==> src/rtl/fan_ctrl_pkg.sv <==
// Shared encodings for the fan ramp controller: state codes and the
// bit layout of the host control word and the status word.
package fan_ctrl_pkg;

  typedef enum logic [1:0] {
    ST_OFF  = 2'd0,
    ST_KICK = 2'd1,
    ST_RAMP = 2'd2,
    ST_HOLD = 2'd3
  } fan_state_e;

  localparam int unsigned CTL_DUTY_LSB  = 0;
  localparam int unsigned CTL_DUTY_W    = 8;
  localparam int unsigned CTL_EN_BIT    = 8;
  localparam int unsigned CTL_RATE_LSB  = 12;
  localparam int unsigned CTL_RATE_W    = 4;
  localparam int unsigned CTL_FORCE_BIT = 16;

  localparam int unsigned STS_CUR_LSB   = 0;
  localparam int unsigned STS_STATE_LSB = 8;
  localparam int unsigned STS_BUSY_BIT  = 10;

  function automatic logic [31:0] pack_status(fan_state_e s, logic [7:0] cur);
    logic [31:0] w;
    w = '0;
    w[STS_CUR_LSB +: 8]   = cur;
    w[STS_STATE_LSB +: 2] = s;
    w[STS_BUSY_BIT]       = (s == ST_KICK) || (s == ST_RAMP);
    return w;
  endfunction

endpackage

==> src/rtl/fan_ramp_ctrl_if.sv <==
// Link between the PWM timebase/comparator and the controller FSM.
interface fan_ramp_ctrl_if;
  logic [7:0] duty;
  logic [7:0] tick_cnt;
  logic       period_end;
  logic       pwm_raw;

  modport master (input duty, output tick_cnt, output period_end, output pwm_raw);
  modport slave  (output duty, input tick_cnt, input period_end, input pwm_raw);
endinterface

==> src/rtl/fan_ramp_ctrl_pwm_gen.sv <==
// PWM timebase: prescaler, 8-bit tick counter wrapping every 256 ticks,
// and the duty comparator.
module fan_pwm_gen #(
  parameter int unsigned PRESCALE = 8
) (
  input  logic             clk,
  input  logic             rst_n,
  fan_ramp_ctrl_if.master  pwm
);

  localparam int unsigned PW = (PRESCALE > 1) ? $clog2(PRESCALE) : 1;

  logic [PW-1:0] pre_cnt;
  logic [7:0]    tick_cnt;
  logic          tick;

  assign tick = (pre_cnt == PW'(PRESCALE - 1));

  always_ff @(posedge clk or negedge rst_n) begin
    if (!rst_n) begin
      pre_cnt  <= '0;
      tick_cnt <= '0;
    end else if (tick) begin
      pre_cnt  <= '0;
      tick_cnt <= tick_cnt + 8'd1;
    end else begin
      pre_cnt  <= pre_cnt + PW'(1);
    end
  end

  assign pwm.tick_cnt   = tick_cnt;
  assign pwm.period_end = tick && (tick_cnt == '1);
  assign pwm.pwm_raw    = (tick_cnt < pwm.duty);

endmodule

==> src/rtl/fan_ramp_ctrl.sv <==
// Fan speed controller: kick-start from OFF, rate-limited ramp to the
// requested duty, all changes applied on PWM period boundaries.
module fan_ramp_ctrl
  import fan_ctrl_pkg::*;
#(
  parameter int unsigned PRESCALE     = 8,
  parameter int unsigned KICK_PERIODS = 16
) (
  input  logic        clk_clk,
  input  logic        reset_reset_n,
  input  logic [31:0] fan_control,
  output logic        fan_pwm,
  output logic [31:0] fan_status
);

  localparam int unsigned KW = (KICK_PERIODS > 1) ? $clog2(KICK_PERIODS) : 1;

  fan_state_e      state;
  logic [7:0]      cur;
  logic [KW-1:0]   kick_cnt;
  logic [3:0]      rate_cnt;

  logic [7:0]      tgt;
  logic [3:0]      rate;
  logic            force_full;
  logic [7:0]      cur_step;

  fan_ramp_ctrl_if pwm_bus ();

  fan_pwm_gen #(.PRESCALE(PRESCALE)) u_pwm_gen (
    .clk   (clk_clk),
    .rst_n (reset_reset_n),
    .pwm   (pwm_bus.master)
  );

  assign pwm_bus.duty = cur;

  assign tgt        = fan_control[CTL_EN_BIT] ? fan_control[CTL_DUTY_LSB +: CTL_DUTY_W] : '0;
  assign rate       = fan_control[CTL_RATE_LSB +: CTL_RATE_W];
  assign force_full = fan_control[CTL_FORCE_BIT];
  assign cur_step   = (tgt > cur) ? cur + 8'd1 : cur - 8'd1;

  always_ff @(posedge clk_clk or negedge reset_reset_n) begin
    if (!reset_reset_n) begin
      state      <= ST_OFF;
      cur        <= '0;
      kick_cnt   <= '0;
      rate_cnt   <= '0;
      fan_pwm    <= 1'b0;
      fan_status <= '0;
    end else begin
      fan_pwm    <= force_full | (state == ST_KICK) | pwm_bus.pwm_raw;
      fan_status <= pack_status(state, cur);
      if (pwm_bus.period_end) begin
        unique case (state)
          ST_OFF: begin
            cur <= '0;
            if (tgt != '0) begin
              state    <= ST_KICK;
              kick_cnt <= KW'(KICK_PERIODS - 1);
            end
          end
          ST_KICK: begin
            rate_cnt <= '0;
            // A target dropped during the kick lands in RAMP at zero so the
            // next evaluation settles to OFF through the normal path.
            if (tgt == '0) begin
              state <= ST_RAMP;
              cur   <= '0;
            end else if (kick_cnt == '0) begin
              state <= ST_RAMP;
              cur   <= '1;
            end else begin
              kick_cnt <= kick_cnt - KW'(1);
            end
          end
          ST_RAMP: begin
            if (cur == tgt) begin
              state <= (tgt != '0) ? ST_HOLD : ST_OFF;
            end else if (rate_cnt >= rate) begin
              cur      <= cur_step;
              rate_cnt <= '0;
              if (cur_step == tgt) state <= (tgt != '0) ? ST_HOLD : ST_OFF;
            end else begin
              rate_cnt <= rate_cnt + 4'd1;
            end
          end
          ST_HOLD: begin
            if (tgt != cur) begin
              state    <= ST_RAMP;
              rate_cnt <= '0;
            end
          end
          default: state <= ST_OFF;
        endcase
      end
    end
  end

endmodule
==> config.mk <==
export PLATFORM = ihp-sg13g2
export DESIGN_NAME = fan_ramp_ctrl
export DESIGN_NICKNAME = d
export VERILOG_FILES = /design/src/rtl/fan_ctrl_pkg.sv /design/src/rtl/fan_ramp_ctrl_if.sv /design/src/rtl/fan_ramp_ctrl_pwm_gen.sv /design/src/rtl/fan_ramp_ctrl.sv
export SDC_FILE = /design/constraint.sdc
export NUM_CORES = 1
export LEC_CHECK = 0
export BUFFER_PORTS_ARGS = -buffer_cell sg13g2_buf_2
export CORE_AREA = 18 18 140 113
export CTS_BUF_LIST = sg13g2_buf_2
export DETAILED_ROUTE_END_ITERATION = 8
export DIE_AREA = 0 0 158 131
export PLACE_DENSITY = 0.72
export SYNTH_ARGS = -nofsm -noshare
export SYNTH_HDL_FRONTEND = slang
export SYNTH_HIERARCHICAL = 1
export SYNTH_SLANG_ARGS = --single-unit
export TNS_END_PERCENT = 10
==> constraint.sdc <==
create_clock -name clk_clk -period 4.8 [get_ports clk_clk]
set_clock_uncertainty 0.2 [all_clocks]
set_input_delay 0.96 -clock clk_clk [delete_from_list [all_inputs] [get_ports clk_clk]]
set_output_delay 0.96 -clock clk_clk [all_outputs]
set_load 0.005 [all_outputs]
* After elaboration in Yosys (flattened, before gate mapping)
Index checks and enable logic that the tools add are counted. W data, S select, Z words.
Operators by class: mux-type cells 25, bitwise gates (word level) 2, equal/unequal tests 17, magnitude comparators 3, reduce and logical (&&, ||, !) cells 13, $add $sub $neg 6
Operators with widths (count):
- $mux W8 | 6
- $mux W4 | 6
- $pmux W8 S3 | 1
- $add A8 B1 Y8 const B | 2
- $eq A8 B8 Y1 | 2
- $mux W2 | 8
- $pmux W4 S3 | 1
- $ne A2 B2 Y1 const B | 5
- $reduce_and A5 Y1 | 2
- $ne A3 B1 Y1 const B | 3
- $eq A8 B8 Y1 const B | 1
- $gt A8 B8 Y1 | 1
- $logic_not A8 Y1 | 1
- $lt A8 B8 Y1 | 1
- $ne A8 B8 Y1 | 1
- $pmux W2 S4 | 1
- $pmux W4 S2 | 1
- $reduce_bool A8 Y1 | 1
- $sub A8 B1 Y8 const B | 1
- $reduce_and A6 Y1 | 1
- $reduce_bool A3 Y1 | 2
- $add A4 B1 Y4 const B | 1
- $eq A2 B2 Y1 const B | 2
- $ge A4 B4 Y1 | 1
- 13 further kinds | 14
Storage, ports and cells: bits of input ports 34, logic and storage cells 74, register bits after elaboration 41, output and inout port bits 33

* Longest topological paths before layout
Gate-level depths: netlist of run 1.
depth in word-level cells 8, depth in mapped cells 12, gate-level depth less buffers 10

* Hierarchy
Netlist of run 1, hierarchy kept.
By module, submodules not included:
- fan_ramp_ctrl | times used 1, cells each 333, area each 4401.5 sq um
- fan_pwm_gen | times used 1, cells each 58, area each 1005.0 sq um

* Worst setup path after synthesis of run 1
OpenSTA, ideal clock, no wires.
kind input -> register, start point input port fan_control[3], end point register state[0], data arrival time 2.416 ns, slack 2.055 ns, stages on the path 12, data required time 4.471 ns, buffers on the path 2, cells stage by stage buf_16 > and2_1 > a22oi_1 > o21ai_1 > nand4_1 > a22oi_1 > buf_4 > mux2_2 > xnor2_1 > mux2_1 > nand4_1 > o21ai_1
Between the ends: longest elaborated chain between the ends 7
RTL lines:
- from (decl) | RTL line fan_ramp_ctrl.sv:11 | input logic [31:0] fan_control,
- $mux W8 (*) | RTL line fan_ramp_ctrl.sv:38 | assign tgt = fan_control[CTL_EN_BIT] ? fan_control[CTL_DUTY_LSB +: CTL_DUTY_W] : '0;
- branches (longest 6 deep; another with $gt A8 B8 Y1)
- to (signal assigned) | RTL line fan_ramp_ctrl.sv:79 | state <= (tgt != '0) ? ST_HOLD : ST_OFF;
- to (signal assigned) | RTL line fan_ramp_ctrl.sv:83 | if (cur_step == tgt) state <= (tgt != '0) ? ST_HOLD : ST_OFF;
- to (decl) | RTL line fan_ramp_ctrl.sv:18 | fan_state_e state;
Every way passes the cells marked *. The select of a mux whose other input is x is not followed. A chain may end at the register's enable or synchronous reset.

* Worst setup path in the final report of run 1
start point input port fan_control[8], end point register state[0]
The elaborated chain is that of the path after synthesis.

==> results of run 1 <==
## metal layers
metal	vias up	global-route usage, %	wire length (um)
Metal2	1273	14.7	4570
Metal3	71	11.7	4920
Metal4	0	0	359
Metal1	1423	-	-
Metal5	-	0	0
## cell type report
cell class / count / share of cell area, %
Clock buffer: 9 / 1.43
Timing Repair Buffer: 48 / 6.96
Tie cell: 21 / 2.67
Multi-Input combinational cell: 292 / 51.2
Clock inverter: 7 / 0.667
Inverter: 20 / 1.94
Sequential cell: 41 / 35.2
## sequential cells by signal (all words and copies together), names as in the netlist
| signal | flops |
|---|---|
| rate_cnt | 4 |
| state | 2 |
| u_pwm_gen/pwm.tick_cnt | 8 |
| fan_status | 11 |
| fan_pwm | 1 |
| cur | 8 |
| kick_cnt | 4 |
| u_pwm_gen/pre_cnt | 3 |
## per-stage QoR
step | cells | util [%]
6_report | 438 | 51.8
5_1_grt | 438 | 51.8
4_1_cts | 438 | 51.8
3_5_place_dp | 422 | 50.8
3_3_place_gp | 422 | 50.8
2_1_floorplan | 411 | -
## kinds of logic after synthesis
family	after synthesis	synth area share [%]
simple gates	172	28.3
compound gates	88	15.8
buf+inv	57	8.66
flops	41	37.2
xor+xnor	23	6.17
mux	9	3.79
other cells	1	0.134
## power groups by stage
stage / registers, mW / logic (mW) / clock network (mW)
global placement: 0.460 / 0.0507 / 0
CTS: 0.452 / 0.0523 / 0.117
detailed placement: 0.460 / 0.0520 / 0
global route: 0.451 / 0.0602 / 0.132
floorplan: 0.461 / 0.0386 / 0
finish: 0.452 / 0.0535 / 0.114
## cell usage in the layout, fill, tap and decap left out, types with 6 or more instances in the layout
cell type,instances
a22oi_1,10
nand3_1,6
nor2b_1,7
xor2_1,6
and3_1,6
and2_1,9
nand4_1,14
nand2b_1,19
a21oi_1,24
nor2_1,34
nor3_1,9
inv_1,26
mux2_1,6
or2_1,8
buf_2,36
o21ai_1,45
nand2_1,44
dfrbpq_1,41
tielo,21
buf_1,21
xnor2_1,17
## path summary, 6_finish.rpt
kind                                startpoint       endpoint  slack (ns)
worst min-delay path                  state[1]  fan_status[9]        0.06
worst max register to register          cur[3]       state[0]        2.16
worst max-delay path            fan_control[8]       state[0]        1.68
worst min register to register        state[1]  fan_status[9]        0.06
min in group asynchronous        reset_reset_n  fan_status[9]        0.74
max in group asynchronous        reset_reset_n  fan_status[2]        2.89
## critical path, stage by stage
cell and delay, ns:
buf_2 0.10, buf_1 0.15, buf_1 0.17, o21ai_1 0.06, nand2_1 0.07, o21ai_1 0.09
nand4_1 0.29, a22oi_1 0.39, mux2_2 0.30, xnor2_1 0.12, mux2_1 0.15, nand4_1 0.09
o21ai_1 0.11
==> impl_metrics.yaml, run 1 <==
outcome:
  outcome: "complete, no violations"
place:
  detailedPlacementHpwl_um: 8070
  globalplace.congestion: 0.555
  placement.io_buffers: 27
  dpl_worst_slack_ns: 1.45
  placement.cell_area_um2: 5590
synthesis:
  synth.yosys.warnings: 4
  synth_largest_type_area_fraction_pct: 37.2
  synth.most_common_cell: "o21ai_1"
  yosys_most_used_dff: "dfrbpq_1"
  post-synth-top-area-cell: "dfrbpq_1"
  synth.distinct_cells: 37
  ys_ff_latch: 41
  synthCells: 391
  netlist_top_cells_area: "dfrbpq_1 (37%), o21ai_1 (7.6%), nand2_1 (5.9%)"
  netlist_area_before_placement_um2: 5410
  synth-seq-area-share_pct: 37.2
  synthTopCellsByCount: "o21ai_1 (45), nand2_1 (44), dfrbpq_1 (41)"
  syn_area_per_cell_um2: 13.8
clocking:
  cts_num_sinks: 41
  cts_root_buffer: "buf_2"
  cts-buffers-inserted: 9
  worstSkewPairLatency_ns: 0.25
  clk_pin_slew_worst_paths_ns: 0.07
  htree_levels: 3
  cts.repair.resized: 0
  cts.path.max_buffers: 2
  tritoncts_clock_tree: "built"
  cts-hold-fix-buffers: 0
  cts_setup_buffers: 0
drt:
  drtPass1Iterations: 4
  route.detailed.wl_per_inst_um: 22.5
  post_route_antenna_net_violation_count: 0
  detail_route.vias_per_cell: 6.32
  routed_wirelength_um: 9850
  route.detailed.drc: 0
  drt_first_iter_violations: 137
  via_count_of_the_routed_design: 2767
worst_setup_path:
  worst-r2r-cell-count: 11
  timing.setup.critical_path_class: "in -> reg"
  worstPathRequired_ns: 4.72
  worstSetupStartpointType: "primary input"
  worstPathMaxFanout: 8
  worst-endpoint-arrival_ns: 3.04
  critPathCaptureType: "flop"
power:
  leakage_nw: 350
  cellPowerDensity_nw_per_um2: 108
  seqPwrFrac_pct: 73.0
  p_comb_share_pct: 8.6
  power.switching_fraction_pct: 17.2
  fin_total_pwr_mw: 0.620
  power_switching_mw: 0.106
  clockPowerShare_pct: 18.4
  ir_drop_v: 0.00185
  power_report.internal_total_mw: 0.513
finish:
  footprint_of_the_multi_input_gates_um2: 2920
  diodes: 0
  fin_nets: 467
  final_area_um2: 5710
  share_of_cells_above_drive_strength_1_pct: 9.36
  fillCellCount: 660
  area.sequential_um2: 2010
  area_growth_syn_to_layout_pct: 5.64
grt:
  maximum_number_of_pins_on_one_net_before_global_route_repair: 9
  grt_overflow_total: 0
  grt_antenna_before_repair: 0
  gr-usage-all-layers_pct: 6.55
  vias_in_the_first_global_route: 2699
  grt_first_pass_wirelength_um: 16000
die:
  io-pin-count: 67
  std_cell_rows: 24
  initial_core_util_pct: 49.1
  die_area_um2: 20700
  chipWidth_um: 158
  fp.coreArea_um2: 11000
  tap_cells: 0
  dieHeight_um: 131
sta:
  period_minus_slack_ns: 3.13
  maxSlewViolCount: 0
  final-hold-violation-count: 0
  achievable-frequency_mhz: 320
  tns_ns: 0
  report.final.setup_viol: 0
  fanout_violations: 0
  whs_ns: 0.0636
  timing.final.crit_share_pct: 65.1
  worst-slew-pin-transition_ns: 0.365
  grt_setup_unrepaired: "no"
  timing.final.ws_setup_ns: 1.68
  worst_slew_margin_rel_pct: 85.5
worst_hold_path:
  whs_path_depth: 0
  timing.hold.worst.class: "reg -> reg"
job:
  drv.max_cap_violation_count: 0
Note: power is estimated with default switching activity, not from simulation.
==> run 2: changes to the inputs <==
ABC_AREA = 1   (was default)
CORE_AREA = 18 18 131 106   (was 18 18 140 113)
DIE_AREA = 0 0 149 124   (was 0 0 158 131)
PLACE_DENSITY = 0.74   (was 0.72)
clock period = 2.95 ns   (was 4.8 ns; I/O delays follow)
==> impl_metrics.yaml, run 2 <==
die:
  die_area_um2: 18500
  std_cell_rows: 23
  chipWidth_um: 149
  tap_cells: 0
  dieHeight_um: 124
  io-pin-count: 67
  fp.coreArea_um2: 9770
  initial_core_util_pct: 47.9
grt:
  maximum_number_of_pins_on_one_net_before_global_route_repair: 9
  vias_in_the_first_global_route: 2265
  gr-usage-all-layers_pct: 6.16
  grt_first_pass_wirelength_um: 13100
  grt_antenna_before_repair: 0
  grt_overflow_total: 0
finish:
  layout_commonest_cell: "nand2_1"
  final_area_um2: 5110
  fillCellCount: 579
  share_of_cells_above_drive_strength_1_pct: 15.1
  fin_nets: 440
  final_core_utilization_pct: 52.3
  register_with_the_highest_flop_count: "fan_status"
  area_growth_syn_to_layout_pct: 9.15
  top_regs: "fan_status (11), cur (8), u_pwm_gen/pwm.tick_cnt (8)"
  commonest_cells_after_routing_fill_and_taps_aside: "nand2_1 (69), inv_1 (53), nor2_1 (43)"
  diodes: 0
  largest_register_ffs: 11
clocking:
  cts.path.max_buffers: 2
  cts-buffers-inserted: 9
  clk_pin_slew_worst_paths_ns: 0.06
  cts_root_buffer: "buf_2"
  cts_num_sinks: 41
  worstSkewPairLatency_ns: 0.25
  tritoncts_clock_tree: "built"
  htree_levels: 3
  cts-hold-fix-buffers: 0
sta:
  final-hold-violation-count: 0
  tns_ns: 0
  report.final.setup_viol: 0
  fanout_violations: 0
  period_minus_slack_ns: 2.71
  timing.final.crit_share_pct: 91.8
  achievable-frequency_mhz: 369
  worst_slew_margin_rel_pct: 86.0
  worst-slew-pin-transition_ns: 0.351
  timing.final.ws_setup_ns: 0.243
  maxSlewViolCount: 0
place:
  dpl_worst_slack_ns: -0.00581
  globalplace.congestion: 0.541
  detailedPlacementHpwl_um: 6570
  placement.io_buffers: 27
  placement.cell_area_um2: 4980
worst_setup_path:
  worst_path_largest_cell_delay_ns: 0.21
  cp_cell_sequence: "buf_2, buf_4, nand3_1, nand2_1, nand2_1, nor2_2, nand4_1, nand2_2, buf_1, inv_2, nor2_1, nor2_1, xnor2_1, xnor2_1, nor2_1, nor2b_2, nand2_2, a21oi_2, nand2_2, nand2_2, nand2_2, nand2_1, nand2_1"
  worst-r2r-cell-count: 21
  crit-reg2reg-capture: "state[0]"
  reg2reg_from: "cur[5]"
  worstSetupStartpoint: "fan_control[8]"
  worstPathMaxFanout: 8
  worstPathRequired_ns: 2.89
  critPathSlowestCell: "nand4_1"
  worstSetupStartpointType: "primary input"
  timing.setup.critical_path_class: "in -> reg"
  worst-endpoint-arrival_ns: 2.65
  worst-r2r-setup-slack_ns: 0.49
  cpLargestDelayFamily: "simple AND/OR/NAND/NOR gates"
  worst-path-buf-inv: 4
  path_common_cell: "nand2_2"
  critPathCaptureType: "flop"
worst_hold_path:
  worstHoldStart: "cur[1]"
  min_to: "fan_status[1]"
  whs_path_depth: 0
  timing.hold.worst.class: "reg -> reg"
job:
  drv.max_cap_violation_count: 0
synthesis:
  synth.distinct_cells: 26
  ys_ff_latch: 41
  syn_area_per_cell_um2: 13.1
  netlist_top_cells_area: "dfrbpq_1 (43%), nand2_1 (11%), nor2_1 (6.7%)"
  synth_compound_gate_area_share_pct: 8.68
  netlist_area_before_placement_um2: 4680
  synthCells: 358
  yosys.area_share.xor_xnor_pct: 6.83
  synth_largest_type_area_fraction_pct: 42.9
  synth.yosys.warnings: 4
  largest_family_of_logic_cells_by_synthesized_area: "simple AND/OR/NAND/NOR gates"
  area_fraction_in_and_or_nand_and_nor_cells_after_synthesis_pct: 31.3
  muxShareOfSynthArea_pct: 0
  post-synth-top-area-cell: "dfrbpq_1"
  yosys_most_used_dff: "dfrbpq_1"
  synthTopCellsByCount: "nand2_1 (69), inv_1 (46), nor2_1 (43)"
  synth-seq-area-share_pct: 42.9
  synth.most_common_cell: "nand2_1"
power:
  fin_total_pwr_mw: 0.965
  leakage_nw: 310
  ir_drop_v: 0.00440
  cellPowerDensity_nw_per_um2: 189
drt:
  post_route_antenna_net_violation_count: 0
  detail_route.vias_per_cell: 5.39
  route.detailed.drc: 0
  via_count_of_the_routed_design: 2215
  route.detailed.wl_per_inst_um: 19.5
  drt_first_iter_violations: 103
  routed_wirelength_um: 8010
  drtPass1Iterations: 4
outcome:
  outcome: "complete, no violations"
run 2: cell count changes after synthesis, sizes merged, moves of 9 or more:
cell    previous run  this run
and2              10         1
nand4             14         5
o21ai             45        10
inv               20        51
nand2             45        83
nand2b            19         4
nor2              34        47
buf               37        23
nand3              6        27
run 2: cell families (layout without fill, tap and decap cells):
| logic type | Yosys count | in the layout |
|---|---|---|
| buf+inv | 74 | 107 |
| xor+xnor | 22 | 22 |
| simple gates | 179 | 179 |
| compound gates | 41 | 41 |
| other cells | 1 | 21 |
| flops | 41 | 41 |
run 2: power breakdown:
group / total (mW) / internal, mW / switching (mW)
clock network: 0.188 / 0.0673 / 0.120
logic: 0.0708 / 0.0266 / 0.0442
registers: 0.707 / 0.702 / 0.00503
total: 0.965 / 0.796 / 0.169
run 2: worst max-delay path by stage:
stage,endpoint,depth (start not counted)
2_1_floorplan,state[0],21
3_3_place_gp,state[0],23
3_5_place_dp,state[1],23
4_1_cts,state[0],23
5_1_grt,state[0],24
6_report,state[0],23
run 2: layout make-up:
cell class / count / area (um^2) / area share (%)
clock inverter: 7 / 38.1 / 0.746
inverter: 51 / 287 / 5.61
multi-input combinational: 242 / 2190 / 42.9
tie: 21 / 152 / 2.99
timing repair buffer: 40 / 347 / 6.79
clock buffer: 9 / 81.6 / 1.60
sequential: 41 / 2010 / 39.3
run 2: repair_timing:
action,4_1_cts,5_1_grt
gates resized for setup,0,0
endpoints found under the setup margin,0,2
setup buffers,0,1
run 2: layer usage:
metal	vias to the layer above	wire length [um]	GRT usage, %
Metal2	958	3990	14.1
Metal3	29	3890	10.8
Metal4	0	125	0
Metal1	1228	-	-
Metal5	-	0	0
run 2: through the flow:
| stage | hold slack [ns] | instances |
|---|---|---|
| 6_report | 0.0440 | 411 |
| 3_3_place_gp | 0.0187 | 394 |
| 3_5_place_dp | 0.0236 | 394 |
| 4_1_cts | 0.0474 | 410 |
| 2_1_floorplan | 0.00246 | 378 |
| 5_1_grt | 0.0727 | 411 |
run 2: worst register-to-register path, stage by stage, from the launching register on:
cell      delay, ns
dfrbpq_1       0.23
inv_1          0.12
xnor2_1        0.12
nand2_1        0.09
nor2_2         0.10
nand4_1        0.21
nand2_2        0.13
buf_1          0.17
inv_2          0.07
nor2_1         0.08
nor2_1         0.06
xnor2_1        0.12
xnor2_1        0.11
nor2_1         0.06
nor2b_2        0.12
nand2_2        0.06
a21oi_2        0.07
nand2_2        0.06
nand2_2        0.05
nand2_2        0.05
nand2_1        0.04
nand2_1        0.04
